This design was run with modified .lib files in place of the original ASAP7 PDK's. Gate delays, capacitances and power were changed (see the excerpt below), so these are not the results of the original ASAP7. The PDK's .lef, .gds and wire RC files are unchanged.

==> config.mk <==
export PLATFORM = asap7
export DESIGN_NAME = stage_id_fifo
export DESIGN_NICKNAME = d
export VERILOG_FILES = /design/src/rtl/stage_id_pkg.sv /design/src/rtl/inst_fifo.sv /design/src/rtl/stage_id_fifo.sv
export SDC_FILE = /design/constraint.sdc
export NUM_CORES = 1
export LEC_CHECK = 0
export ABC_AREA = 0
export ABC_CLOCK_PERIOD_IN_PS = 1155
export BUFFER_PORTS_ARGS = -buffer_cell BUFx2_ASAP7_75t_R
export CORE_MARGIN = 1
export CORE_UTILIZATION = 44
export CORNER = TC
export DETAILED_ROUTE_END_ITERATION = 10
export SYNTH_ARGS = -nofsm -noshare
export SYNTH_HDL_FRONTEND = slang
export SYNTH_SLANG_ARGS = --single-unit
export TC_NLDM_LIB_FILES = /design/modified/asap7sc7p5t_AO_RVT_TT_nldm_211120.lib /design/modified/asap7sc7p5t_INVBUF_RVT_TT_nldm_220122.lib /design/modified/asap7sc7p5t_OA_RVT_TT_nldm_211120.lib /design/modified/asap7sc7p5t_SIMPLE_RVT_TT_nldm_211120.lib /design/modified/asap7sc7p5t_SEQ_RVT_TT_nldm_220123.lib
export TNS_END_PERCENT = 20
==> constraint.sdc <==
# times in ps, capacitances in fF
create_clock -name clk -period 1155 [get_ports clk]
set_input_delay 115.5 -clock clk [delete_from_list [all_inputs] [get_ports clk]]
set_output_delay 115.5 -clock clk [all_outputs]
set_load 10 [all_outputs]
==> src/rtl/stage_id_pkg.sv <==
// Shared decode-stage definitions: RV opcodes that steer the load-use hazard
// check, and the default-width queue entry layout.
package stage_id_pkg;

  localparam logic [6:0] OPC_LUI    = 7'b0110111;
  localparam logic [6:0] OPC_AUIPC  = 7'b0010111;
  localparam logic [6:0] OPC_JAL    = 7'b1101111;
  localparam logic [6:0] OPC_OP     = 7'b0110011;
  localparam logic [6:0] OPC_OP32   = 7'b0111011;
  localparam logic [6:0] OPC_STORE  = 7'b0100011;
  localparam logic [6:0] OPC_BRANCH = 7'b1100011;

  typedef struct packed {
    logic [63:0] pc;
    logic [63:0] pc4;
    logic [31:0] inst;
  } id_entry_t;

  function automatic logic reads_rs1(input logic [6:0] opcode);
    return !(opcode == OPC_LUI || opcode == OPC_AUIPC || opcode == OPC_JAL);
  endfunction

  function automatic logic reads_rs2(input logic [6:0] opcode);
    return (opcode == OPC_OP) || (opcode == OPC_OP32) ||
           (opcode == OPC_STORE) || (opcode == OPC_BRANCH);
  endfunction

endpackage

==> src/rtl/inst_fifo.sv <==
// Generic synchronous FIFO with clear; a full FIFO refuses a push even when
// a pop happens in the same cycle, so full_o depends on registered state only.
module inst_fifo #(
  parameter int unsigned WIDTH = 160,
  parameter int unsigned DEPTH = 4,
  localparam int unsigned PtrW = $clog2(DEPTH),
  localparam int unsigned CntW = $clog2(DEPTH) + 1
) (
  input  logic             clk_i,
  input  logic             rst_i,
  input  logic             push_i,
  input  logic [WIDTH-1:0] wdata_i,
  input  logic             pop_i,
  input  logic             clear_i,
  output logic [WIDTH-1:0] rdata_o,
  output logic             full_o,
  output logic [CntW-1:0]  count_o
);

  logic [WIDTH-1:0] mem_q [DEPTH];
  logic [PtrW-1:0]  wr_ptr_q, wr_ptr_d;
  logic [PtrW-1:0]  rd_ptr_q, rd_ptr_d;
  logic [CntW-1:0]  count_q, count_d;
  logic             push_ok, pop_ok;

  assign full_o  = (count_q == CntW'(DEPTH));
  assign count_o = count_q;
  assign rdata_o = mem_q[rd_ptr_q];
  assign push_ok = push_i && !full_o && !clear_i;
  assign pop_ok  = pop_i && (count_q != '0) && !clear_i;

  always_comb begin
    wr_ptr_d = wr_ptr_q;
    rd_ptr_d = rd_ptr_q;
    count_d  = count_q;
    if (clear_i) begin
      wr_ptr_d = '0;
      rd_ptr_d = '0;
      count_d  = '0;
    end else begin
      // DEPTH is a power of two, so pointer overflow is the modulo wrap.
      if (push_ok) wr_ptr_d = wr_ptr_q + 1'b1;
      if (pop_ok)  rd_ptr_d = rd_ptr_q + 1'b1;
      if (push_ok && !pop_ok)      count_d = count_q + 1'b1;
      else if (!push_ok && pop_ok) count_d = count_q - 1'b1;
    end
  end

  always_ff @(posedge clk_i or posedge rst_i) begin
    if (rst_i) begin
      wr_ptr_q <= '0;
      rd_ptr_q <= '0;
      count_q  <= '0;
    end else begin
      wr_ptr_q <= wr_ptr_d;
      rd_ptr_q <= rd_ptr_d;
      count_q  <= count_d;
    end
  end

  always_ff @(posedge clk_i) begin
    if (push_ok) mem_q[wr_ptr_q] <= wdata_i;
  end

endmodule

==> src/rtl/stage_id_fifo.sv <==
// Decode-stage front end: IF-facing instruction queue, load-use hazard
// detection on the queue head, and the registered ID output slot.
module stage_id_fifo
  import stage_id_pkg::*;
#(
  parameter int unsigned ADDR_WIDTH = 64,
  parameter int unsigned INST_WIDTH = 32,
  parameter int unsigned REG_NUM    = 32,
  parameter int unsigned DEPTH      = 4,
  localparam int unsigned RW = $clog2(REG_NUM),
  localparam int unsigned CW = $clog2(DEPTH) + 1
) (
  input  logic                  clk,
  input  logic                  reset,
  input  logic                  if_valid,
  output logic                  if_ready,
  input  logic [ADDR_WIDTH-1:0] if_pc,
  input  logic [ADDR_WIDTH-1:0] if_pc4,
  input  logic [INST_WIDTH-1:0] if_inst,
  input  logic                  flush,
  input  logic                  stall,
  input  logic                  is_load,
  input  logic [RW-1:0]         load_rd,
  output logic                  id_valid,
  output logic [ADDR_WIDTH-1:0] id_pc,
  output logic [ADDR_WIDTH-1:0] id_pc4,
  output logic [INST_WIDTH-1:0] id_inst,
  output logic [RW-1:0]         id_rs1,
  output logic [RW-1:0]         id_rs2,
  output logic [RW-1:0]         id_rd,
  output logic                  load_stall,
  output logic [CW-1:0]         count
);

  typedef struct packed {
    logic [ADDR_WIDTH-1:0] pc;
    logic [ADDR_WIDTH-1:0] pc4;
    logic [INST_WIDTH-1:0] inst;
  } entry_t;

  entry_t        in_entry, head;
  entry_t        id_entry_q, id_entry_d;
  logic          id_valid_q, id_valid_d;
  logic          fifo_full, nonempty, hazard, pop;
  logic [6:0]    head_opc;
  logic [RW-1:0] head_rs1, head_rs2;

  assign in_entry = '{pc: if_pc, pc4: if_pc4, inst: if_inst};

  inst_fifo #(
    .WIDTH ($bits(entry_t)),
    .DEPTH (DEPTH)
  ) u_queue (
    .clk_i   (clk),
    .rst_i   (reset),
    .push_i  (if_valid),
    .wdata_i (in_entry),
    .pop_i   (pop),
    .clear_i (flush),
    .rdata_o (head),
    .full_o  (fifo_full),
    .count_o (count)
  );

  assign if_ready = !fifo_full;
  assign nonempty = (count != '0);
  assign head_opc = head.inst[6:0];
  assign head_rs1 = head.inst[15 +: RW];
  assign head_rs2 = head.inst[20 +: RW];

  // x0 is never a real dependency, so a load targeting it never stalls.
  assign hazard = is_load && (load_rd != '0) && nonempty &&
                  ((reads_rs1(head_opc) && (head_rs1 == load_rd)) ||
                   (reads_rs2(head_opc) && (head_rs2 == load_rd)));

  assign pop        = !flush && !stall && !hazard && nonempty;
  assign load_stall = hazard && !stall && !flush;

  always_comb begin
    id_valid_d = id_valid_q;
    id_entry_d = id_entry_q;
    if (flush) begin
      id_valid_d = 1'b0;
    end else if (stall) begin
      id_valid_d = id_valid_q;
    end else if (hazard) begin
      id_valid_d = 1'b0;
    end else if (nonempty) begin
      id_valid_d = 1'b1;
      id_entry_d = head;
    end else begin
      id_valid_d = 1'b0;
    end
  end

  always_ff @(posedge clk or posedge reset) begin
    if (reset) begin
      id_valid_q <= 1'b0;
      id_entry_q <= '0;
    end else begin
      id_valid_q <= id_valid_d;
      id_entry_q <= id_entry_d;
    end
  end

  assign id_valid = id_valid_q;
  assign id_pc    = id_entry_q.pc;
  assign id_pc4   = id_entry_q.pc4;
  assign id_inst  = id_entry_q.inst;
  assign id_rs1   = id_entry_q.inst[15 +: RW];
  assign id_rs2   = id_entry_q.inst[20 +: RW];
  assign id_rd    = id_entry_q.inst[7 +: RW];

endmodule

==> asap7_excerpts/config.mk <==
# From asap7/config.mk (excerpt)
# A value set with ?= is a default, which the design's own settings replace.
export DONT_USE_CELLS          = *x1p*_ASAP7* *xp*_ASAP7*
export DONT_USE_CELLS          += SDF* ICG*
export MIN_ROUTING_LAYER       ?= M2
export MIN_CLK_ROUTING_LAYER   ?= M4
export MAX_ROUTING_LAYER       ?= M7
==> asap7_excerpts/tech.lef <==
# From asap7/lef/asap7_tech_1x_201209.lef (excerpt)
LAYER M2
  TYPE ROUTING ;
  DIRECTION HORIZONTAL ;
  WIDTH 0.018 ;
  PITCH 0.045 0.036 ;
END M2
LAYER M3
  TYPE ROUTING ;
  DIRECTION VERTICAL ;
  PITCH 0.036 ;
  WIDTH 0.018 ;
END M3
LAYER M4
  TYPE ROUTING ;
  DIRECTION HORIZONTAL ;
  PITCH 0.048 ;
  WIDTH 0.024 ;
END M4
LAYER M5
  TYPE ROUTING ;
  DIRECTION VERTICAL ;
  PITCH 0.048 ;
  WIDTH 0.024 ;
END M5
LAYER M6
  TYPE ROUTING ;
  DIRECTION HORIZONTAL ;
  PITCH 0.064 ;
  WIDTH 0.032 ;
END M6
LAYER M7
  TYPE ROUTING ;
  DIRECTION VERTICAL ;
  PITCH 0.064 ;
  WIDTH 0.032 ;
  TYPE ROUTING ;
  DIRECTION VERTICAL ;
END M7
# From asap7/lef/asap7sc7p5t_28_R_1x_220121a.lef (excerpt)
SITE asap7sc7p5t
  CLASS CORE ;
  SIZE 0.054 BY 0.270 ;
END asap7sc7p5t
==> asap7_excerpts/setRC.tcl <==
# From asap7/setRC.tcl (excerpt)
# Resistance in kohm and capacitance in fF, per um of wire. Final timing uses extracted values instead.
set_layer_rc -layer M2 -resistance 4.62311E-02 -capacitance 1.84542E-01
set_layer_rc -layer M3 -resistance 3.63251E-02 -capacitance 1.53955E-01
set_layer_rc -layer M4 -resistance 2.03083E-02 -capacitance 1.89434E-01
set_layer_rc -layer M5 -resistance 1.93005E-02 -capacitance 1.71593E-01
set_layer_rc -layer M6 -resistance 1.18619E-02 -capacitance 1.76146E-01
set_layer_rc -layer M7 -resistance 1.25311E-02 -capacitance 1.47030E-01
set_wire_rc -signal -resistance 3.23151E-02 -capacitance 1.73323E-01
set_wire_rc -clock -resistance 5.13971E-02 -capacitance 1.44549E-01
==> asap7_excerpts/modified/cells.lib <==
/* Modified .lib (not the original ASAP7 values) */
/* An excerpt, not the whole library; the values are the modified ones that the flow read. Cells:
   for some kinds of gate, the type with the most instances after synthesis of the first run. Some
   cells of the worst setup path after synthesis of the first run are included. Some of that path's
   arcs have their delay table, with only the index points near the path's slews and loads. Where
   several tables fit an arc's edges, the slowest sets its delay; tables that set no delay on this
   path are left out. Further tables are examples, with their first few index points only. Units and
   nominal conditions, the same in each file, are given once. Other cells, attributes and tables are
   omitted. */
/* /design/modified/asap7sc7p5t_AO_RVT_TT_nldm_211120.lib (modified) */
library (asap7sc7p5t_AO_RVT_TT_nldm_211120) {
  delay_model : table_lookup;
  capacitive_load_unit (1,ff);
  leakage_power_unit : "1pW";
  time_unit : "1ps";
  voltage_unit : "1V";
  nom_voltage : 0.7;
  lu_table_template (delay_template_7x7_x1) {
    variable_1 : input_net_transition;
    variable_2 : total_output_net_capacitance;
  }
  power_lut_template (power_template_7x7_x1) {
    variable_1 : input_transition_time;
    variable_2 : total_output_net_capacitance;
  }
  cell (AO21x1_ASAP7_75t_R) {
    area : 0.08748;
    leakage_power () {
      value : 106.773;
    }
    pin (Y) {
      direction : output;
      function : "(A1 * A2) + (B)";
      internal_power () {
        related_pin : "B";
        when : "(!A1 * !A2)";
        rise_power (power_template_7x7_x1) {
          index_1 ("5, 10");
          index_2 ("0.72, 1.44");
          values ( \
            "0.163737, 0.170304", \
            "0.156997, 0.163194" \
          );
        }
      }
    }
    pin (A1) {
      direction : input;
      capacitance : 0.611627;
    }
    pin (A2) {
      direction : input;
      capacitance : 0.627022;
    }
    pin (B) {
      direction : input;
      capacitance : 0.627811;
    }
  }
  cell (AOI22x1_ASAP7_75t_R) {
    area : 0.1458;
    pin (Y) {
      direction : output;
      function : "(!A1 * !B1) + (!A1 * !B2) + (!A2 * !B1) + (!A2 * !B2)";
      timing () {
        related_pin : "A2";
        timing_sense : negative_unate;
        timing_type : combinational;
        when : "(A1 * !B1 * B2)";
        cell_rise (delay_template_7x7_x1) {
          index_1 ("10, 20");
          index_2 ("0.72, 1.44, 2.88");
          values ( \
            "12.7157, 15.6445, 21.2907", \
            "15.7924, 18.7094, 24.4144" \
          );
        }
      }
    }
    pin (A1) {
      direction : input;
      capacitance : 1.17838;
    }
    pin (A2) {
      direction : input;
      capacitance : 1.32602;
    }
    pin (B1) {
      direction : input;
      capacitance : 1.0752;
    }
    pin (B2) {
      direction : input;
      capacitance : 1.23349;
    }
  }
}
/* /design/modified/asap7sc7p5t_INVBUF_RVT_TT_nldm_220122.lib (modified) */
library (asap7sc7p5t_INVBUF_RVT_TT_nldm_211120) {
  lu_table_template (delay_template_7x7_x1) {
    variable_1 : input_net_transition;
    variable_2 : total_output_net_capacitance;
  }
  cell (BUFx2_ASAP7_75t_R) {
    area : 0.0729;
    leakage_power () {
      value : 103.684;
    }
    pin (Y) {
      direction : output;
      function : "A";
    }
    pin (A) {
      direction : input;
      capacitance : 0.726619;
    }
  }
  cell (BUFx6f_ASAP7_75t_R) {
    area : 0.1458;
    pin (Y) {
      direction : output;
      function : "A";
      timing () {
        related_pin : "A";
        timing_sense : positive_unate;
        timing_type : combinational;
        cell_fall (delay_template_7x7_x1) {
          index_1 ("10, 20, 40");
          index_2 ("5.76, 11.52");
          values ( \
            "19.3381, 22.9925", \
            "22.7745, 26.4293", \
            "28.7142, 32.496" \
          );
        }
      }
    }
    pin (A) {
      direction : input;
      capacitance : 1.6359;
    }
  }
  cell (INVx1_ASAP7_75t_R) {
    area : 0.04374;
    leakage_power () {
      value : 43.9966;
    }
    pin (Y) {
      direction : output;
      function : "!A";
      timing () {
        related_pin : "A";
        timing_sense : negative_unate;
        timing_type : combinational;
        cell_rise (delay_template_7x7_x1) {
          index_1 ("5, 10, 20");
          index_2 ("5.76, 11.52, 23.04");
          values ( \
            "21.8502, 40.2498, 77.019", \
            "23.2778, 41.6676, 78.3869", \
            "26.2906, 44.5839, 81.4099" \
          );
        }
      }
    }
    pin (A) {
      direction : input;
      capacitance : 0.638526;
    }
  }
}
/* /design/modified/asap7sc7p5t_OA_RVT_TT_nldm_211120.lib (modified) */
library (asap7sc7p5t_OA_RVT_TT_nldm_211120) {
  lu_table_template (delay_template_7x7_x1) {
    variable_1 : input_net_transition;
    variable_2 : total_output_net_capacitance;
  }
  cell (OA211x2_ASAP7_75t_R) {
    area : 0.11664;
    pin (Y) {
      direction : output;
      function : "(A1 * B * C) + (A2 * B * C)";
      timing () {
        related_pin : "A2";
        timing_sense : positive_unate;
        timing_type : combinational;
        cell_fall (delay_template_7x7_x1) {
          index_1 ("5, 10, 20, 40");
          index_2 ("1.44, 2.88, 5.76, 11.52");
          values ( \
            "27.1397, 30.5543, 36.022, 45.2098", \
            "28.2828, 31.6872, 37.144, 46.3927", \
            "30.7824, 34.183, 39.6468, 48.8993", \
            "36.5104, 39.8689, 45.335, 54.3364" \
          );
        }
      }
    }
    pin (A1) {
      direction : input;
      capacitance : 0.697972;
    }
    pin (A2) {
      direction : input;
      capacitance : 0.739178;
    }
    pin (B) {
      direction : input;
      capacitance : 0.563151;
    }
    pin (C) {
      direction : input;
      capacitance : 0.578369;
    }
  }
  cell (OA21x2_ASAP7_75t_R) {
    area : 0.10206;
    leakage_power () {
      value : 145.814;
    }
    pin (Y) {
      direction : output;
      function : "(A1 * B) + (A2 * B)";
    }
    pin (A1) {
      direction : input;
      capacitance : 0.793198;
    }
    pin (A2) {
      direction : input;
      capacitance : 0.836394;
    }
    pin (B) {
      direction : input;
      capacitance : 0.818895;
    }
  }
}
/* /design/modified/asap7sc7p5t_SIMPLE_RVT_TT_nldm_211120.lib (modified) */
library (asap7sc7p5t_SIMPLE_RVT_TT_nldm_211120) {
  lu_table_template (delay_template_7x7_x1) {
    variable_1 : input_net_transition;
    variable_2 : total_output_net_capacitance;
  }
  power_lut_template (power_template_7x7_x1) {
    variable_1 : input_transition_time;
    variable_2 : total_output_net_capacitance;
  }
  cell (AND2x2_ASAP7_75t_R) {
    area : 0.08748;
    leakage_power () {
      value : 119.829;
    }
    pin (Y) {
      direction : output;
      function : "(A * B)";
    }
    pin (A) {
      direction : input;
      capacitance : 0.468826;
    }
    pin (B) {
      direction : input;
      capacitance : 0.510532;
    }
  }
  cell (AND5x1_ASAP7_75t_R) {
    area : 0.11664;
    pin (Y) {
      direction : output;
      function : "(A * B * C * D * E)";
      timing () {
        related_pin : "B";
        timing_sense : positive_unate;
        timing_type : combinational;
        cell_rise (delay_template_7x7_x1) {
          index_1 ("10, 20");
          index_2 ("5.76, 11.52");
          values ( \
            "65.3053, 91.6561", \
            "67.8237, 94.1804" \
          );
        }
      }
    }
    pin (A) {
      direction : input;
      capacitance : 0.49999;
    }
    pin (B) {
      direction : input;
      capacitance : 0.453632;
    }
    pin (C) {
      direction : input;
      capacitance : 0.452732;
    }
    pin (D) {
      direction : input;
      capacitance : 0.454128;
    }
    pin (E) {
      direction : input;
      capacitance : 0.489873;
    }
  }
  cell (NAND2x1_ASAP7_75t_R) {
    area : 0.08748;
    leakage_power () {
      value : 90.3231;
    }
    pin (Y) {
      direction : output;
      function : "(!A) + (!B)";
      timing () {
        related_pin : "A";
        timing_sense : negative_unate;
        timing_type : combinational;
        cell_rise (delay_template_7x7_x1) {
          index_1 ("5, 10, 20");
          index_2 ("0.72, 1.44, 2.88");
          values ( \
            "7.78283, 10.006, 14.3421", \
            "9.06937, 11.3655, 15.6871", \
            "11.813, 14.0659, 18.4411" \
          );
        }
      }
    }
    pin (A) {
      direction : input;
      capacitance : 1.34665;
    }
    pin (B) {
      direction : input;
      capacitance : 1.34685;
    }
  }
  cell (NOR2x1_ASAP7_75t_R) {
    area : 0.08748;
    leakage_power () {
      value : 57.444;
    }
    pin (Y) {
      direction : output;
      function : "(!A * !B)";
      timing () {
        related_pin : "A";
        timing_sense : negative_unate;
        timing_type : combinational;
        cell_rise (delay_template_7x7_x1) {
          index_1 ("5, 10");
          index_2 ("0.72, 1.44, 2.88");
          values ( \
            "6.64724, 8.65669, 12.6153", \
            "7.72415, 9.74946, 13.7287" \
          );
        }
      }
      internal_power () {
        related_pin : "B";
        rise_power (power_template_7x7_x1) {
          index_1 ("5, 10");
          index_2 ("0.72, 1.44");
          values ( \
            "0.298786, 0.304642", \
            "0.289314, 0.298324" \
          );
        }
      }
    }
    pin (A) {
      direction : input;
      capacitance : 1.02139;
    }
    pin (B) {
      direction : input;
      capacitance : 1.03752;
    }
  }
  cell (OR2x2_ASAP7_75t_R) {
    area : 0.08748;
    leakage_power () {
      value : 88.6097;
    }
    pin (Y) {
      direction : output;
      function : "(A) + (B)";
    }
    pin (A) {
      direction : input;
      capacitance : 0.714471;
    }
    pin (B) {
      direction : input;
      capacitance : 0.734277;
    }
  }
  cell (OR3x1_ASAP7_75t_R) {
    area : 0.08748;
    pin (Y) {
      direction : output;
      function : "(A) + (B) + (C)";
      timing () {
        related_pin : "B";
        timing_sense : positive_unate;
        timing_type : combinational;
        cell_fall (delay_template_7x7_x1) {
          index_1 ("5, 10, 20");
          index_2 ("0.72, 1.44");
          values ( \
            "20.5726, 23.2719", \
            "21.4279, 24.1171", \
            "23.2246, 25.9149" \
          );
        }
      }
    }
    pin (A) {
      direction : input;
      capacitance : 0.834028;
    }
    pin (B) {
      direction : input;
      capacitance : 0.779817;
    }
    pin (C) {
      direction : input;
      capacitance : 0.780221;
    }
  }
  cell (TIEHIx1_ASAP7_75t_R) {
    area : 0.04374;
    leakage_power () {
      value : 1.02589;
    }
    pin (H) {
      direction : output;
      function : "1";
    }
  }
  cell (XNOR2x2_ASAP7_75t_R) {
    area : 0.16038;
    leakage_power () {
      value : 139.557;
    }
    pin (Y) {
      direction : output;
      function : "(A * B) + (!A * !B)";
      timing () {
        related_pin : "A";
        timing_sense : positive_unate;
        timing_type : combinational;
        when : "B";
        cell_rise (delay_template_7x7_x1) {
          index_1 ("5, 10, 20");
          index_2 ("1.44, 2.88, 5.76");
          values ( \
            "24.802, 28.9877, 36.1758", \
            "26.1096, 30.2948, 37.4844", \
            "28.6559, 32.8271, 39.99" \
          );
        }
      }
    }
    pin (A) {
      direction : input;
      capacitance : 1.19637;
    }
    pin (B) {
      direction : input;
      capacitance : 1.15663;
    }
  }
}
/* /design/modified/asap7sc7p5t_SEQ_RVT_TT_nldm_220123.lib (modified) */
library (asap7sc7p5t_SEQ_RVT_TT_nldm_220123) {
  lu_table_template (delay_template_7x7) {
    variable_1 : input_net_transition;
    variable_2 : total_output_net_capacitance;
  }
  power_lut_template (passive_power_template_7x1) {
    variable_1 : input_transition_time;
  }
  cell (DFFASRHQNx1_ASAP7_75t_R) {
    area : 0.37908;
    pin (QN) {
      direction : output;
      function : "IQN";
      timing () {
        related_pin : "CLK";
        timing_sense : non_unate;
        timing_type : rising_edge;
        cell_fall (delay_template_7x7) {
          index_1 ("5, 10");
          index_2 ("0.72, 1.44, 2.88, 5.76");
          values ( \
            "66.4417, 73.8289, 85.3644, 102.42", \
            "68.6153, 76.0195, 87.5607, 104.616" \
          );
        }
      }
    }
    pin (CLK) {
      direction : input;
      capacitance : 0.462899;
    }
    pin (D) {
      direction : input;
      capacitance : 0.561679;
    }
    pin (RESETN) {
      direction : input;
      capacitance : 0.73979;
    }
    pin (SETN) {
      direction : input;
      capacitance : 1.07945;
    }
    ff (IQN,IQNN) {
      clear : "!SETN";
      clocked_on : "CLK";
      next_state : "!D";
      preset : "!RESETN";
    }
  }
  cell (DFFHQNx1_ASAP7_75t_R) {
    area : 0.2916;
    leakage_power () {
      value : 190.682;
    }
    pin (QN) {
      direction : output;
      function : "IQN";
    }
    pin (CLK) {
      direction : input;
      capacitance : 0.474736;
      internal_power () {
        when : "(!D * !QN)";
        fall_power (passive_power_template_7x1) {
          index_1 ("5, 10");
          values ( \
            "0.958308, 0.952576" \
          );
        }
      }
    }
    pin (D) {
      direction : input;
      capacitance : 0.558822;
    }
    ff (IQN,IQNN) {
      clocked_on : "CLK";
      next_state : "!D";
    }
  }
}
(results with the modified .lib)
Use of the excerpt's cells after synthesis of the first run
Cells by type: AO21x1 (number 944, total area 82.581 µm²); NOR2x1 (number 651, total area 56.949 µm²); DFFHQNx1 (number 640, total area 186.624 µm²); AND2x2 (number 300, total area 26.244 µm²); BUFx2 (number 288, total area 20.995 µm²); INVx1 (number 194, total area 8.486 µm²); DFFASRHQNx1 (number 168, total area 63.685 µm²); OA21x2 (number 157, total area 16.023 µm²); OR2x2 (number 151, total area 13.209 µm²); NAND2x1 (number 26, total area 2.274 µm²); OA211x2 (number 24, total area 2.799 µm²); BUFx6f (number 16, total area 2.333 µm²); OR3x1 (number 10, total area 0.875 µm²); AOI22x1 (number 4, total area 0.583 µm²); XNOR2x2 (number 3, total area 0.481 µm²); AND5x1 (number 3, total area 0.350 µm²); TIEHIx1 (number 1, total area 0.044 µm²); other types (16) (number 373, total area 40.037 µm²); total (number 3953, total area 524.574 µm²).

Cell delays on the worst setup path before layout of the first run
No wires, ideal clock.

Kind: reg-to-output. Launch clock arrival: 0.0 ps.

Arcs: DFFASRHQNx1 (arc CLK->QN, transitions rise->fall, slew at the input 0.0 ps, fanout 1, load 1.64 fF, cell delay 73.2 ps, output arrival 73.2 ps); BUFx6f (arc A->Y, transitions fall->fall, slew at the input 37.0 ps, fanout 9, load 8.85 fF, cell delay 29.9 ps, output arrival 103.1 ps); BUFx6f (arc A->Y, transitions fall->fall, slew at the input 15.1 ps, fanout 10, load 8.47 fF, cell delay 22.8 ps, output arrival 125.9 ps); BUFx4f (arc A->Y, transitions fall->fall, slew at the input 13.9 ps, fanout 10, load 8.00 fF, cell delay 25.0 ps, output arrival 150.8 ps); OA211x2 (arc A2->Y, transitions fall->fall, slew at the input 17.5 ps, fanout 3, load 3.06 fF, cell delay 33.9 ps, output arrival 184.7 ps); OR3x1 (arc B->Y, transitions fall->fall, slew at the input 18.2 ps, fanout 1, load 1.33 fF, cell delay 25.2 ps, output arrival 209.9 ps); AOI22x1 (arc A2->Y, transitions fall->rise, slew at the input 12.1 ps, fanout 1, load 0.45 fF, cell delay 12.3 ps, output arrival 222.2 ps); AND5x1 (arc B->Y, transitions rise->rise, slew at the input 15.2 ps, fanout 2, load 1.87 fF, cell delay 48.8 ps, output arrival 271.0 ps); AOI21x1 (arc B->Y, transitions rise->fall, slew at the input 29.6 ps, fanout 7, load 8.42 fF, cell delay 34.2 ps, output arrival 305.2 ps); BUFx4f (arc A->Y, transitions fall->fall, slew at the input 56.6 ps, fanout 10, load 6.71 fF, cell delay 35.7 ps, output arrival 340.9 ps); BUFx6f (arc A->Y, transitions fall->fall, slew at the input 16.9 ps, fanout 10, load 7.23 fF, cell delay 22.6 ps, output arrival 363.5 ps); OR3x1 (arc C->Y, transitions fall->fall, slew at the input 12.6 ps, fanout 1, load 0.64 fF, cell delay 21.9 ps, output arrival 385.4 ps); INVx1 (arc A->Y, transitions fall->rise, slew at the input 8.8 ps, fanout 1, load 10.00 fF, cell delay 36.5 ps, output arrival 421.9 ps).

Arrival: 421.9 ps. Required time: 1039.5 ps. Slack: 617.6 ps.

(results with the modified .lib)
==> out/metrics.cfg, run 1 <==
[run_status]
status=finished, violations left
violations=slew limit

[timing]
worst_slew_pin_slew_ps=337.2
fin_setup_tns_ps=0
setup_viol=0
hold_violations=0
period_share_pct=74.96
relSlewSlack_pct=-5.378
period_minus_slack_ps=865.8
skew_ps=13.26
fmax_ghz=1.155
final_max_slew_viol_count=20
rsz0062_at_grt=false

[pwr]
seq_power_share_pct=50.3
power_per_cell_area_nw_per_um2=8671
leakagePower_nw=352.9
switching_share_pct=25.98
power_frac_comb_pct=34.5
power_w=0.004877
max-vdd-ir-drop_mv=2.345
clock_power_share_pct=15.2
p_sw_w=0.001267
intPower_w=0.003610

[finish]
antennaDiodeCount=0
seq_area_sq_um=250.3
finalNetCount=4392
final_util_pct=47.62
multi_input_area_sq_um=240.7
drive_gt1_share_pct=25.88
syn2layout_area_growth_pct=7.232
fillers=6254

[worst_setup_path]
critPathRequiredTime_ps=1040
rr_startpoint=u_queue.rd_ptr_q[1]$_DFFE_PP0P_
slowest_delay_ps=100
cpLargestDelayFamily=buffers and inverters
cpMaxStageDelayCell=INVx5
r2r_end=id_pc[28]$_DFFE_PP0P_
crit_type=reg -> out
crit_fanout=165
worst_ep_arrival_time_ps=750
worstPathCellList=BUFx10 -> INVx5 -> OA211x2 -> AO21x1 -> XNOR2x2 -> AND4x1 -> AOI21x1 -> OR3x1 -> INVx1 -> BUFx2
worstSetupEndpointType=output port
critPathLaunchType=flop
reg2reg_depth=10
rrSetupSlack_ps=322
cp.buffers_inverters=4

[drt]
dr_wl_m4_um=892
wl_m2_mm=4.803
wl_m3_mm=5.105
drt_first_iter_violations=730
antenna_left=0
wl_mm=11.27
vias=33250
via_per_inst=7.278
route.detailed.drc=0
drt-pass1-iter-count=4
wl_per_cell_um=2.468

[global_routing]
track_usage_pct=9.896
grt_max_degree=171
grt_pass1_vias=30450
grt_pass1_wl_mm=17.07
overflow=0

[die]
die_h_um=36.53
fp-row-count=127
io-pin-count=352
coreArea_sq_um=1181
start_util_pct=44.40
die-area_sq_um=1334
die_w_um=36.53

[synthesis]
synthCells=3953
yosysUniqueCellTypes=33
synthAdderAreaFrac_pct=0
seq_area_frac_synth_pct=47.72
synthXorXnorAreaFrac_pct=0.09172
synth_compound_area_share_pct=23.72
synth_comb_area_leader=compound AO/OA/AOI/OAI gates
ys_warn_count=1
yosys.area_share.simple_pct=22.07
avgSynthCellArea_sq_um=0.1327
syn_area_sq_um=524.6
ys_seq_elements=808

[placement]
hpwl_mm=6.452
port_buffers=351
globalplace.congestion=0.5564

[clocking]
cts_tree=done
cts_buffer_depth=3
h-tree-depth=2
clkSinkCount=808
clock_latency_ps=106
clk_pin_slew_ps=21
cts_hold_buf=0
ctsRootBufferMaster=BUFx8
cts_resized=0
cts_made_buffers=37
post-cts-setup-buffers=0

[run]
maxCapViolCount=0

[hold_path]
min_path_type=in -> async

-- power groups by stage --
stage / Clock (W) / Combinational, W / Sequential (W)
after global placement: 0 / 0.00168 / 0.00251
after detailed placement: 0 / 0.00168 / 0.00251
final: 0.000742 / 0.00168 / 0.00245
after floorplan: 0 / 0.00146 / 0.00248
after global routing: 0.000775 / 0.00174 / 0.00247
after CTS: 0.000752 / 0.00169 / 0.00246
-- kinds of logic (layout without fill, tap and decap cells) --
logic type / after synthesis / in the layout
compound gates: 1308 / 1308
xor+xnor: 3 / 3
buf+inv: 517 / 647
flops: 808 / 808
other cells: 1 / 168
simple gates: 1316 / 1316
-- through the flow --
step           cell area [sq um]  setup slack (ps)  std cells  hold slack (ps)
3_3_place_gp               546.4             377.1       4499            72.24
3_5_place_dp               546.4             372.0       4499            72.15
6_report                   562.5             289.2       4568            9.996
2_1_floorplan              531.9             617.6       4120            70.06
5_1_grt                    562.5             272.5       4568            3.869
4_1_cts                    562.1             317.0       4567            2.862
-- cell usage in the layout, fill, tap and decap left out, types with 2 or more instances in the layout --
cell / Yosys / final
NOR3x1: 3 / 3
AOI22x1: 4 / 4
BUFx10: 0 / 9
BUFx5: 0 / 6
BUFx6f: 16 / 11
BUFx3: 13 / 11
BUFx8: 0 / 5
AO211x2: 11 / 11
OA21x2: 157 / 157
AND4x1: 11 / 11
BUFx4f: 4 / 2
OAI21x1: 9 / 9
OR3x1: 10 / 10
DFFASRHQNx1: 168 / 168
AOI21x1: 155 / 155
AND5x1: 3 / 3
OA211x2: 24 / 24
BUFx16f: 0 / 34
CKINVDCx5p33: 0 / 3
BUFx2: 288 / 351
AO21x1: 944 / 944
XNOR2x2: 3 / 3
INVx5: 0 / 3
AND2x2: 300 / 300
DFFHQNx1: 640 / 640
NAND2x1: 26 / 26
TIEHIx1: 1 / 168
OA221x2: 2 / 2
INVx4: 0 / 4
INVx3: 1 / 8
INVx1: 194 / 196
NOR2x1: 651 / 651
OR5x1: 3 / 3
BUFx24: 0 / 2
AND3x1: 156 / 156
OR2x2: 151 / 151
-- cell type report --
type / instances / share of cell area [%]
clock buffers: 48 / 2.338
clock inverters: 20 / 0.4536
inverters: 196 / 1.560
multi-input cells: 2627 / 42.79
flip-flops and latches: 808 / 44.50
well taps: 318 / 1.648
tie cells: 168 / 1.306
repair buffers: 383 / 5.409
-- worst max path at each step --
stage / slack, ps / cells after the start / to / startpoint
6_report: 289 / 10 / load_stall / u_queue.rd_ptr_q[1]$_DFFE_PP0P_
2_1_floorplan: 618 / 12 / load_stall / u_queue.rd_ptr_q[0]$_DFFE_PP0P_
5_1_grt: 273 / 10 / load_stall / u_queue.rd_ptr_q[1]$_DFFE_PP0P_
3_3_place_gp: 377 / 10 / id_pc[34]$_DFFE_PP0P_ / u_queue.rd_ptr_q[1]$_DFFE_PP0P_
3_5_place_dp: 372 / 10 / id_pc[36]$_DFFE_PP0P_ / u_queue.rd_ptr_q[1]$_DFFE_PP0P_
4_1_cts: 317 / 10 / load_stall / u_queue.rd_ptr_q[1]$_DFFE_PP0P_
-- routing by layer --
layer  up-vias  share of wire, %  track usage, %
M1       13300                 -               -
M6           2                 0               0
M4         284               7.9           3.041
M2       18420                43           23.85
M5           6               4.2           2.725
M7           -            0.0089               0
M3        1231                45           19.00
-- state kept, by name (all words and copies together), names as in the netlist --
register / cells
id_inst: 32
u_queue.count_o: 3
id_pc: 64
u_queue.wr_ptr_q: 2
id_pc4: 64
u_queue.rd_ptr_q: 2
u_queue.mem_q: 640
id_valid: 1
-- cell usage after synthesis --
cell | instances | area, sq um
AND3x1 | 156 | 13.65
AO21x1 | 944 | 82.58
BUFx2 | 288 | 21.00
OA21x2 | 157 | 16.02
AND4x1 | 11 | 1.123
OR4x1 | 1 | 0.1021
INVx1 | 194 | 8.486
OAI21x1 | 9 | 1.050
NOR2x1 | 651 | 56.95
OR3x1 | 10 | 0.8748
NOR3x1 | 3 | 0.4811
OA211x2 | 24 | 2.799
AND2x2 | 300 | 26.24
XNOR2x2 | 3 | 0.4811
AOI22x1 | 4 | 0.5832
BUFx4f | 4 | 0.4666
AOI21x1 | 155 | 18.08
AO211x2 | 11 | 2.566
OR2x2 | 151 | 13.21
INVx2 | 1 | 0.05832
TIEHIx1 | 1 | 0.04374
BUFx3 | 13 | 1.137
BUFx6f | 16 | 2.333
AOI211x1 | 1 | 0.1750
OR5x1 | 3 | 0.3499
INVx3 | 1 | 0.07290
NAND2x2 | 1 | 0.1458
DFFHQNx1 | 640 | 186.6
AO32x1 | 1 | 0.1166
DFFASRHQNx1 | 168 | 63.69
OA221x2 | 2 | 0.4666
NAND2x1 | 26 | 2.274
AND5x1 | 3 | 0.3499
-- worst register-to-register path, stage delays in order (launching register included) --
cell	delay (ps)
DFFASRHQNx1	79
BUFx10	73
INVx5	167
OA211x2	117
AO21x1	30
XNOR2x2	36
AND4x1	41
AOI21x1	26
NAND2x2	86
BUFx3	124
AOI21x1	35
Note: power is estimated with default switching activity, not from simulation.
==> run 2: changes to the inputs <==
--- a/config.mk
+++ b/config.mk
@@ -6,7 +6,7 @@
 export NUM_CORES = 1
 export LEC_CHECK = 0
 export ABC_AREA = 0
-export ABC_CLOCK_PERIOD_IN_PS = 1155
+export ABC_CLOCK_PERIOD_IN_PS = 830
 export BUFFER_PORTS_ARGS = -buffer_cell BUFx2_ASAP7_75t_R
 export CORE_MARGIN = 1
 export CORE_UTILIZATION = 44
==> constraint.sdc (replaced) <==
# times in ps, capacitances in fF
create_clock -name clk -period 830 [get_ports clk]
set_input_delay 83 -clock clk [delete_from_list [all_inputs] [get_ports clk]]
set_output_delay 83 -clock clk [all_outputs]
set_load 10 [all_outputs]
(results with the modified .lib)
==> out/metrics.cfg, run 2 (synthesis gave the netlist of run 1 again) <==
[drt]
vias=34230  ; was 33250
wl_per_cell_um=2.377  ; was 2.468 um
via_per_inst=7.212  ; was 7.278
antenna_left=0  ; unchanged
drt-pass1-iter-count=4  ; unchanged
route.detailed.drc=0  ; unchanged
drt_first_iter_violations=666  ; was 730
wl_mm=11.28  ; was 11.27 mm

[clocking]
h-tree-depth=2  ; unchanged
cts_buffer_depth=3  ; unchanged
ctsRootBufferMaster=BUFx8  ; unchanged
cts_tree=done  ; unchanged
cts_made_buffers=37  ; unchanged
clkSinkCount=808  ; unchanged
clock_latency_ps=105  ; was 106 ps
clk_pin_slew_ps=20  ; was 21 ps

[timing]
worst_slew_pin_slew_ps=303.8  ; was 337.2 ps
final_max_slew_viol_count=0  ; was 20
whs_ps=7.032  ; was 9.996 ps
period_minus_slack_ps=772.1
fin_setup_tns_ps=0  ; unchanged
hold_violations=0  ; unchanged
setup_viol=0  ; unchanged
period_share_pct=93.03
skew_ps=12.99  ; was 13.26 ps
relSlewSlack_pct=5.054  ; was -5.378%
fmax_ghz=1.295
rsz0062_at_grt=false  ; unchanged

[finish]
fin_area_sq_um=575.5  ; was 562.5 sq um
finalNetCount=4571  ; was 4392
antennaDiodeCount=0  ; unchanged
syn2layout_area_growth_pct=9.714  ; was 7.232%
drive_gt1_share_pct=28.75  ; was 25.88%
regMostFlops=u_queue.mem_q  ; unchanged
final_util_pct=48.72  ; was 47.62%
layout_common_cells=AO21x1, NOR2x1, DFFHQNx1  ; unchanged
final_common_cell=AO21x1  ; unchanged
stdcell_count=4746  ; was 4568
largest_reg_flops=640  ; unchanged

[worst_setup_path]
critPathRequiredTime_ps=747  ; was 1040 ps
crit_fanout=168  ; was 165
worst_ep_arrival_time_ps=689  ; was 750 ps
critPathLaunchType=flop  ; unchanged
worstSetupEndpointType=output port  ; unchanged
crit_type=reg -> out  ; unchanged

[placement]
dpl_cell_area_sq_um=547.7  ; was 546.4 sq um
hpwl_mm=6.684  ; was 6.452 mm
globalplace.congestion=0.5563  ; was 0.5564
port_buffers=351  ; unchanged
post-place-cells=4513  ; was 4499

[pwr]
max-vdd-ir-drop_mv=3.266  ; was 2.345 mV
clock_power_share_pct=15.2  ; about the same
intPower_w=0.005054  ; was 0.003610 W
power_per_cell_area_nw_per_um2=11850  ; was 8671 nW/um^2
p_sw_w=0.001763  ; was 0.001267 W
power_frac_comb_pct=34.7  ; was 34.5%
seq_power_share_pct=50.1  ; was 50.3%
leakagePower_nw=363.8  ; was 352.9 nW
switching_share_pct=25.86  ; was 25.98%

[hold_path]
min_path_type=in -> async  ; unchanged

[die]
io-pin-count=352  ; unchanged
die_w_um=36.53  ; unchanged
die-area_sq_um=1334  ; unchanged
fp-row-count=127  ; unchanged
start_util_pct=44.40  ; unchanged
die_h_um=36.53  ; unchanged
coreArea_sq_um=1181  ; unchanged

[global_routing]
overflow=0  ; unchanged
track_usage_pct=9.923  ; was 9.896%
grt_pass1_wl_mm=17.27  ; was 17.07 mm
grt_pass1_vias=31390  ; was 30450
grt_max_degree=169  ; was 171

[run_status]
status=finished, final reports clean  ; was finished, violations left

[run]
maxCapViolCount=0  ; unchanged

==> run 2: changes by cell type in the layout (fill, tap and decap cells not counted) <==
cell	change
INVx1	+5
BUFx6f	+5
BUFx4f	+4
BUFx24	+2
BUFx2	+164
INVx5	-1
BUFx10	-2
BUFx5	-5
INVx4	+1
BUFx3	+11
INVx3	-3
CKINVDCx5p33	-3
==> run 2: path summary, 6_finish.rpt <==
kind | from | endpoint | slack (ps) | depth (start not counted)
min in group clk | if_pc[8] | u_queue.mem_q[1][104]$_DFFE_PP_ | 9 | 3
setup / recovery | u_queue.rd_ptr_q[1]$_DFFE_PP0P_ | load_stall | 58 | 10
setup reg to reg | u_queue.rd_ptr_q[1]$_DFFE_PP0P_ | id_pc[36]$_DFFE_PP0P_ | 187 | 9
hold / removal | reset | id_pc[2]$_DFFE_PP0P_ | 7 | 4
max in group asynchronous | reset | id_inst[12]$_DFFE_PP0P_ | 597 | 6
hold reg to reg | id_pc4[35]$_DFFE_PP0P_ | id_pc4[35]$_DFFE_PP0P_ | 71 | 1
==> run 2: through the flow <==
stage | worst slack (ps) | power, W
after global routing | 27.59 | 0.006964
after detailed placement | 187.3 | 0.005830
after floorplan | 325.1 | 0.005483
after CTS | 66.97 | 0.006839
after global placement | 193.3 | 0.005825
final | 57.85 | 0.006818
==> run 2: routing by layer <==
metal	global-route usage, %	wire length (um)	share of wire, %	vias up
M4	2.182	789	7.0	263
M6	0	0	0	0
M7	0	0	0	-
M1	-	-	-	13660
M3	19.60	5228	46	1414
M5	1.987	322	2.9	4
M2	24.75	4941	44	18890
==> run 2: worst max-delay path, cell delays in order, from the launching register on <==
cell and delay (ps):
DFFASRHQNx1 102, BUFx6f 48, OA211x2 87, OA221x2 34, OA211x2 32, AND5x1 32, AOI21x1 30, BUFx10 66
OR3x1 29, INVx1 6, BUFx2 33
==> run 2: what timing repair did <==
item                      in CTS  in global routing
gates resized for setup        0                  0
setup buffers                  0                  0
hold buffers                 164                  0
hold endpoints to repair     691                  0
==> run 2: power by group through the flow <==
stage	clock network (W)	registers [W]	logic [W]
floorplan	0	0.00345	0.00203
global placement	0	0.00349	0.00233
detailed placement	0	0.00349	0.00234
CTS	0.00105	0.00342	0.00237
global route	0.00108	0.00344	0.00245
finish	0.00104	0.00341	0.00237
==> run 2: area by class of cell <==
class	count	area, sq um
fillers	6295	605.8
clock buffers	48	13.47
multi-input cells	2627	240.7
inverters	196	8.777
clock inverters	19	1.575
well taps	318	9.273
flip-flops and latches	808	250.3
repair buffers	562	44.10
tie cells	168	7.348
==> run 3: changes to the inputs <==
--- a/config.mk
+++ b/config.mk
@@ -6,12 +6,14 @@
 export NUM_CORES = 1
 export LEC_CHECK = 0
 export ABC_AREA = 0
-export ABC_CLOCK_PERIOD_IN_PS = 830
 export BUFFER_PORTS_ARGS = -buffer_cell BUFx2_ASAP7_75t_R
+export CELL_PAD_IN_SITES_DETAIL_PLACEMENT = 1
+export CELL_PAD_IN_SITES_GLOBAL_PLACEMENT = 2
 export CORE_MARGIN = 1
-export CORE_UTILIZATION = 44
+export CORE_UTILIZATION = 40
 export CORNER = TC
 export DETAILED_ROUTE_END_ITERATION = 10
+export PLACE_DENSITY_LB_ADDON = 0.1
 export SYNTH_ARGS = -nofsm -noshare
 export SYNTH_HDL_FRONTEND = slang
 export SYNTH_SLANG_ARGS = --single-unit
(results with the modified .lib)
==> out/metrics.cfg, run 3 (synthesis gave the netlist of run 1 again) <==
[worst_setup_path]
cp.buffers_inverters=4  ; unchanged
critPathRequiredTime_ps=747  ; about the same
worstPathCellList=BUFx6f -> OA211x2 -> OR3x1 -> AOI22x1 -> AND5x1 -> AOI21x1 -> BUFx3 -> OR3x1 -> INVx1 -> BUFx2  ; was BUFx6f -> OA211x2 -> OA221x2 -> OA211x2 -> AND5x1 -> AOI21x1 -> BUFx10 -> OR3x1 -> INVx1 -> BUFx2
worstSetupEndpointType=output port  ; unchanged
crit_type=reg -> out  ; unchanged
cpMaxStageDelayCell=DFFASRHQNx1  ; unchanged
cpLargestDelayFamily=buffers and inverters  ; was compound AO/OA/AOI/OAI gates
worst_ep_arrival_time_ps=725  ; was 689 ps
slowest_delay_ps=128  ; was 102 ps
crit_fanout=97  ; was 168
critPathLaunchType=flop  ; unchanged
cp_common_cell=OR3x1  ; was OA211x2

[clocking]
cts_made_buffers=39  ; was 37
clock_latency_ps=108  ; was 105 ps
cts_tree=done  ; unchanged
cts_buffer_depth=3  ; unchanged
clk_pin_slew_ps=19  ; was 20 ps
ctsRootBufferMaster=BUFx8  ; unchanged
clkSinkCount=808  ; unchanged
h-tree-depth=2  ; unchanged

[drt]
antenna_left=0  ; unchanged
vias=34190  ; was 34230
drt_first_iter_violations=704  ; was 666
wl_m2_mm=5.581  ; was 4.941 mm
drt-pass1-iter-count=4  ; unchanged
wl_m3_mm=5.609  ; was 5.228 mm
dr_wl_m4_um=590  ; was 789 um
wl_mm=12.11  ; was 11.28 mm
via_per_inst=7.188  ; was 7.212
wl_per_cell_um=2.547  ; was 2.377 um
route.detailed.drc=0  ; unchanged

[finish]
layout_common_cells=AO21x1, NOR2x1, DFFHQNx1  ; unchanged
stdcell_count=4757  ; was 4746
drive_gt1_share_pct=28.68  ; was 28.75%
syn2layout_area_growth_pct=9.864  ; was 9.714%
regMostFlops=u_queue.mem_q  ; unchanged
largest_reg_flops=640  ; unchanged
final_common_cell=AO21x1  ; unchanged
final_util_pct=44.36  ; was 48.72%
finalNetCount=4566  ; was 4571
fillers=8296  ; was 6295
antennaDiodeCount=0  ; unchanged
fin_area_sq_um=576.3  ; was 575.5 sq um

[timing]
hold_violations=0  ; unchanged
fin_setup_tns_ps=0  ; unchanged
period_minus_slack_ps=807.9  ; was 772.1 ps
worst_slew_pin_slew_ps=309.2  ; was 303.8 ps
skew_ps=14.68  ; was 12.99 ps
whs_ps=12.01  ; was 7.032 ps
period_share_pct=97.34  ; was 93.03%
final_max_slew_viol_count=0  ; unchanged
setup_viol=0  ; unchanged
relSlewSlack_pct=3.373  ; was 5.054%
rsz0062_at_grt=false  ; unchanged
fmax_ghz=1.238  ; was 1.295 GHz

[pwr]
seq_power_share_pct=49.9  ; was 50.1%
switching_share_pct=25.94  ; was 25.86%
clock_power_share_pct=15.4  ; was 15.2%
p_sw_w=0.001775  ; was 0.001763 W
intPower_w=0.005067  ; was 0.005054 W
leakagePower_nw=365.5  ; was 363.8 nW
power_per_cell_area_nw_per_um2=11870  ; was 11850 nW/um^2
max-vdd-ir-drop_mv=3.167  ; was 3.266 mV
power_frac_comb_pct=34.7  ; about the same

[global_routing]
grt_max_degree=139  ; was 169
grt_pass1_vias=32310  ; was 31390
overflow=0  ; unchanged
grt_pass1_wl_mm=18.30  ; was 17.27 mm
track_usage_pct=9.706  ; was 9.923%

[die]
start_util_pct=40.38  ; was 44.40%
io-pin-count=352  ; unchanged
die_w_um=38.21  ; was 36.53 um
fp-row-count=133  ; was 127
die_h_um=38.21  ; was 36.53 um
coreArea_sq_um=1299  ; was 1181 sq um
die-area_sq_um=1460  ; was 1334 sq um

[placement]
post-place-cells=4518  ; was 4513
hpwl_mm=6.973  ; was 6.684 mm
globalplace.congestion=0.5421  ; was 0.5563
port_buffers=351  ; unchanged
dpl_cell_area_sq_um=547.3  ; was 547.7 sq um

[run_status]
status=finished, final reports clean  ; unchanged

[hold_path]
min_path_type=in -> async  ; unchanged

[run]
maxCapViolCount=0  ; unchanged

run 3: cell count changes in the layout (fill, tap and decap cells not counted), moves of 2 or more:
cell	previous run	this run
INVx4	5	3
BUFx3	22	12
BUFx10	7	9
BUFx5	1	5
BUFx16f	34	36
run 3: per-layer routing:
layer  GRT usage, %  share of wire (%)  up-vias
M1                -                  -    13650
M2            24.49                 46    19260
M3            19.14                 46     1026
M4            1.932                4.9      260
M5            1.864                2.7        0
M6                0                  0        0
M7                0                  0        -
run 3: area by class of cell:
| cell class | count | area [sq um] | share of cell area [%] |
|---|---|---|---|
| tap | 333 | 9.710 | 1.685 |
| tie | 168 | 7.348 | 1.275 |
| sequential | 808 | 250.3 | 43.43 |
| timing repair buffer | 555 | 44.29 | 7.686 |
| clock inverter | 16 | 1.239 | 0.2150 |
| multi-input combinational | 2627 | 240.7 | 41.76 |
| inverter | 196 | 8.777 | 1.523 |
| clock buffer | 54 | 13.97 | 2.424 |
run 3: repair_timing:
action                     4_1_cts  5_1_grt
setup buffers                    0        0
hold endpoints to repair       666        0
setup endpoints to repair        0        0
gates resized for setup          0        0
hold buffers                   165        0
run 3: per-stage QoR:
step                power, W  setup WS, ps
global route        0.006996         13.69
detailed placement  0.005844         175.9
CTS                 0.006876         51.82
global placement    0.005837         179.1
floorplan           0.005483         325.1
finish              0.006842         22.06
run 3: worst register-to-register path: cells and delay by family, from the launching register on:
| family | cells | stage delay [ps] |
|---|---|---|
| buf+inv | 2 | 115 |
| compound gates | 4 | 238 |
| flops | 1 | 128 |
| simple gates | 3 | 182 |
run 3: path summary, 6_finish.rpt:
check,startpoint,end,slack (ps),cells past startpoint
setup reg to reg,u_queue.rd_ptr_q[0]$_DFFE_PP0P_,id_pc[57]$_DFFE_PP0P_,137,9
hold reg to reg,id_pc4[12]$_DFFE_PP0P_,id_pc4[12]$_DFFE_PP0P_,71,1
setup / recovery,u_queue.rd_ptr_q[0]$_DFFE_PP0P_,load_stall,22,10
max in group asynchronous,reset,id_pc4[13]$_DFFE_PP0P_,670,5
min in group clk,if_pc[38],u_queue.mem_q[2][134]$_DFFE_PP_,14,3
hold / removal,reset,id_pc[21]$_DFFE_PP0P_,12,4
run 3: power groups by stage:
stage          clock network (W)  logic, W  registers [W]
2_1_floorplan                  0   0.00203        0.00345
3_3_place_gp                   0   0.00234        0.00349
3_5_place_dp                   0   0.00235        0.00349
4_1_cts                  0.00107   0.00238        0.00342
5_1_grt                  0.00110   0.00245        0.00344
6_report                 0.00105   0.00237        0.00342
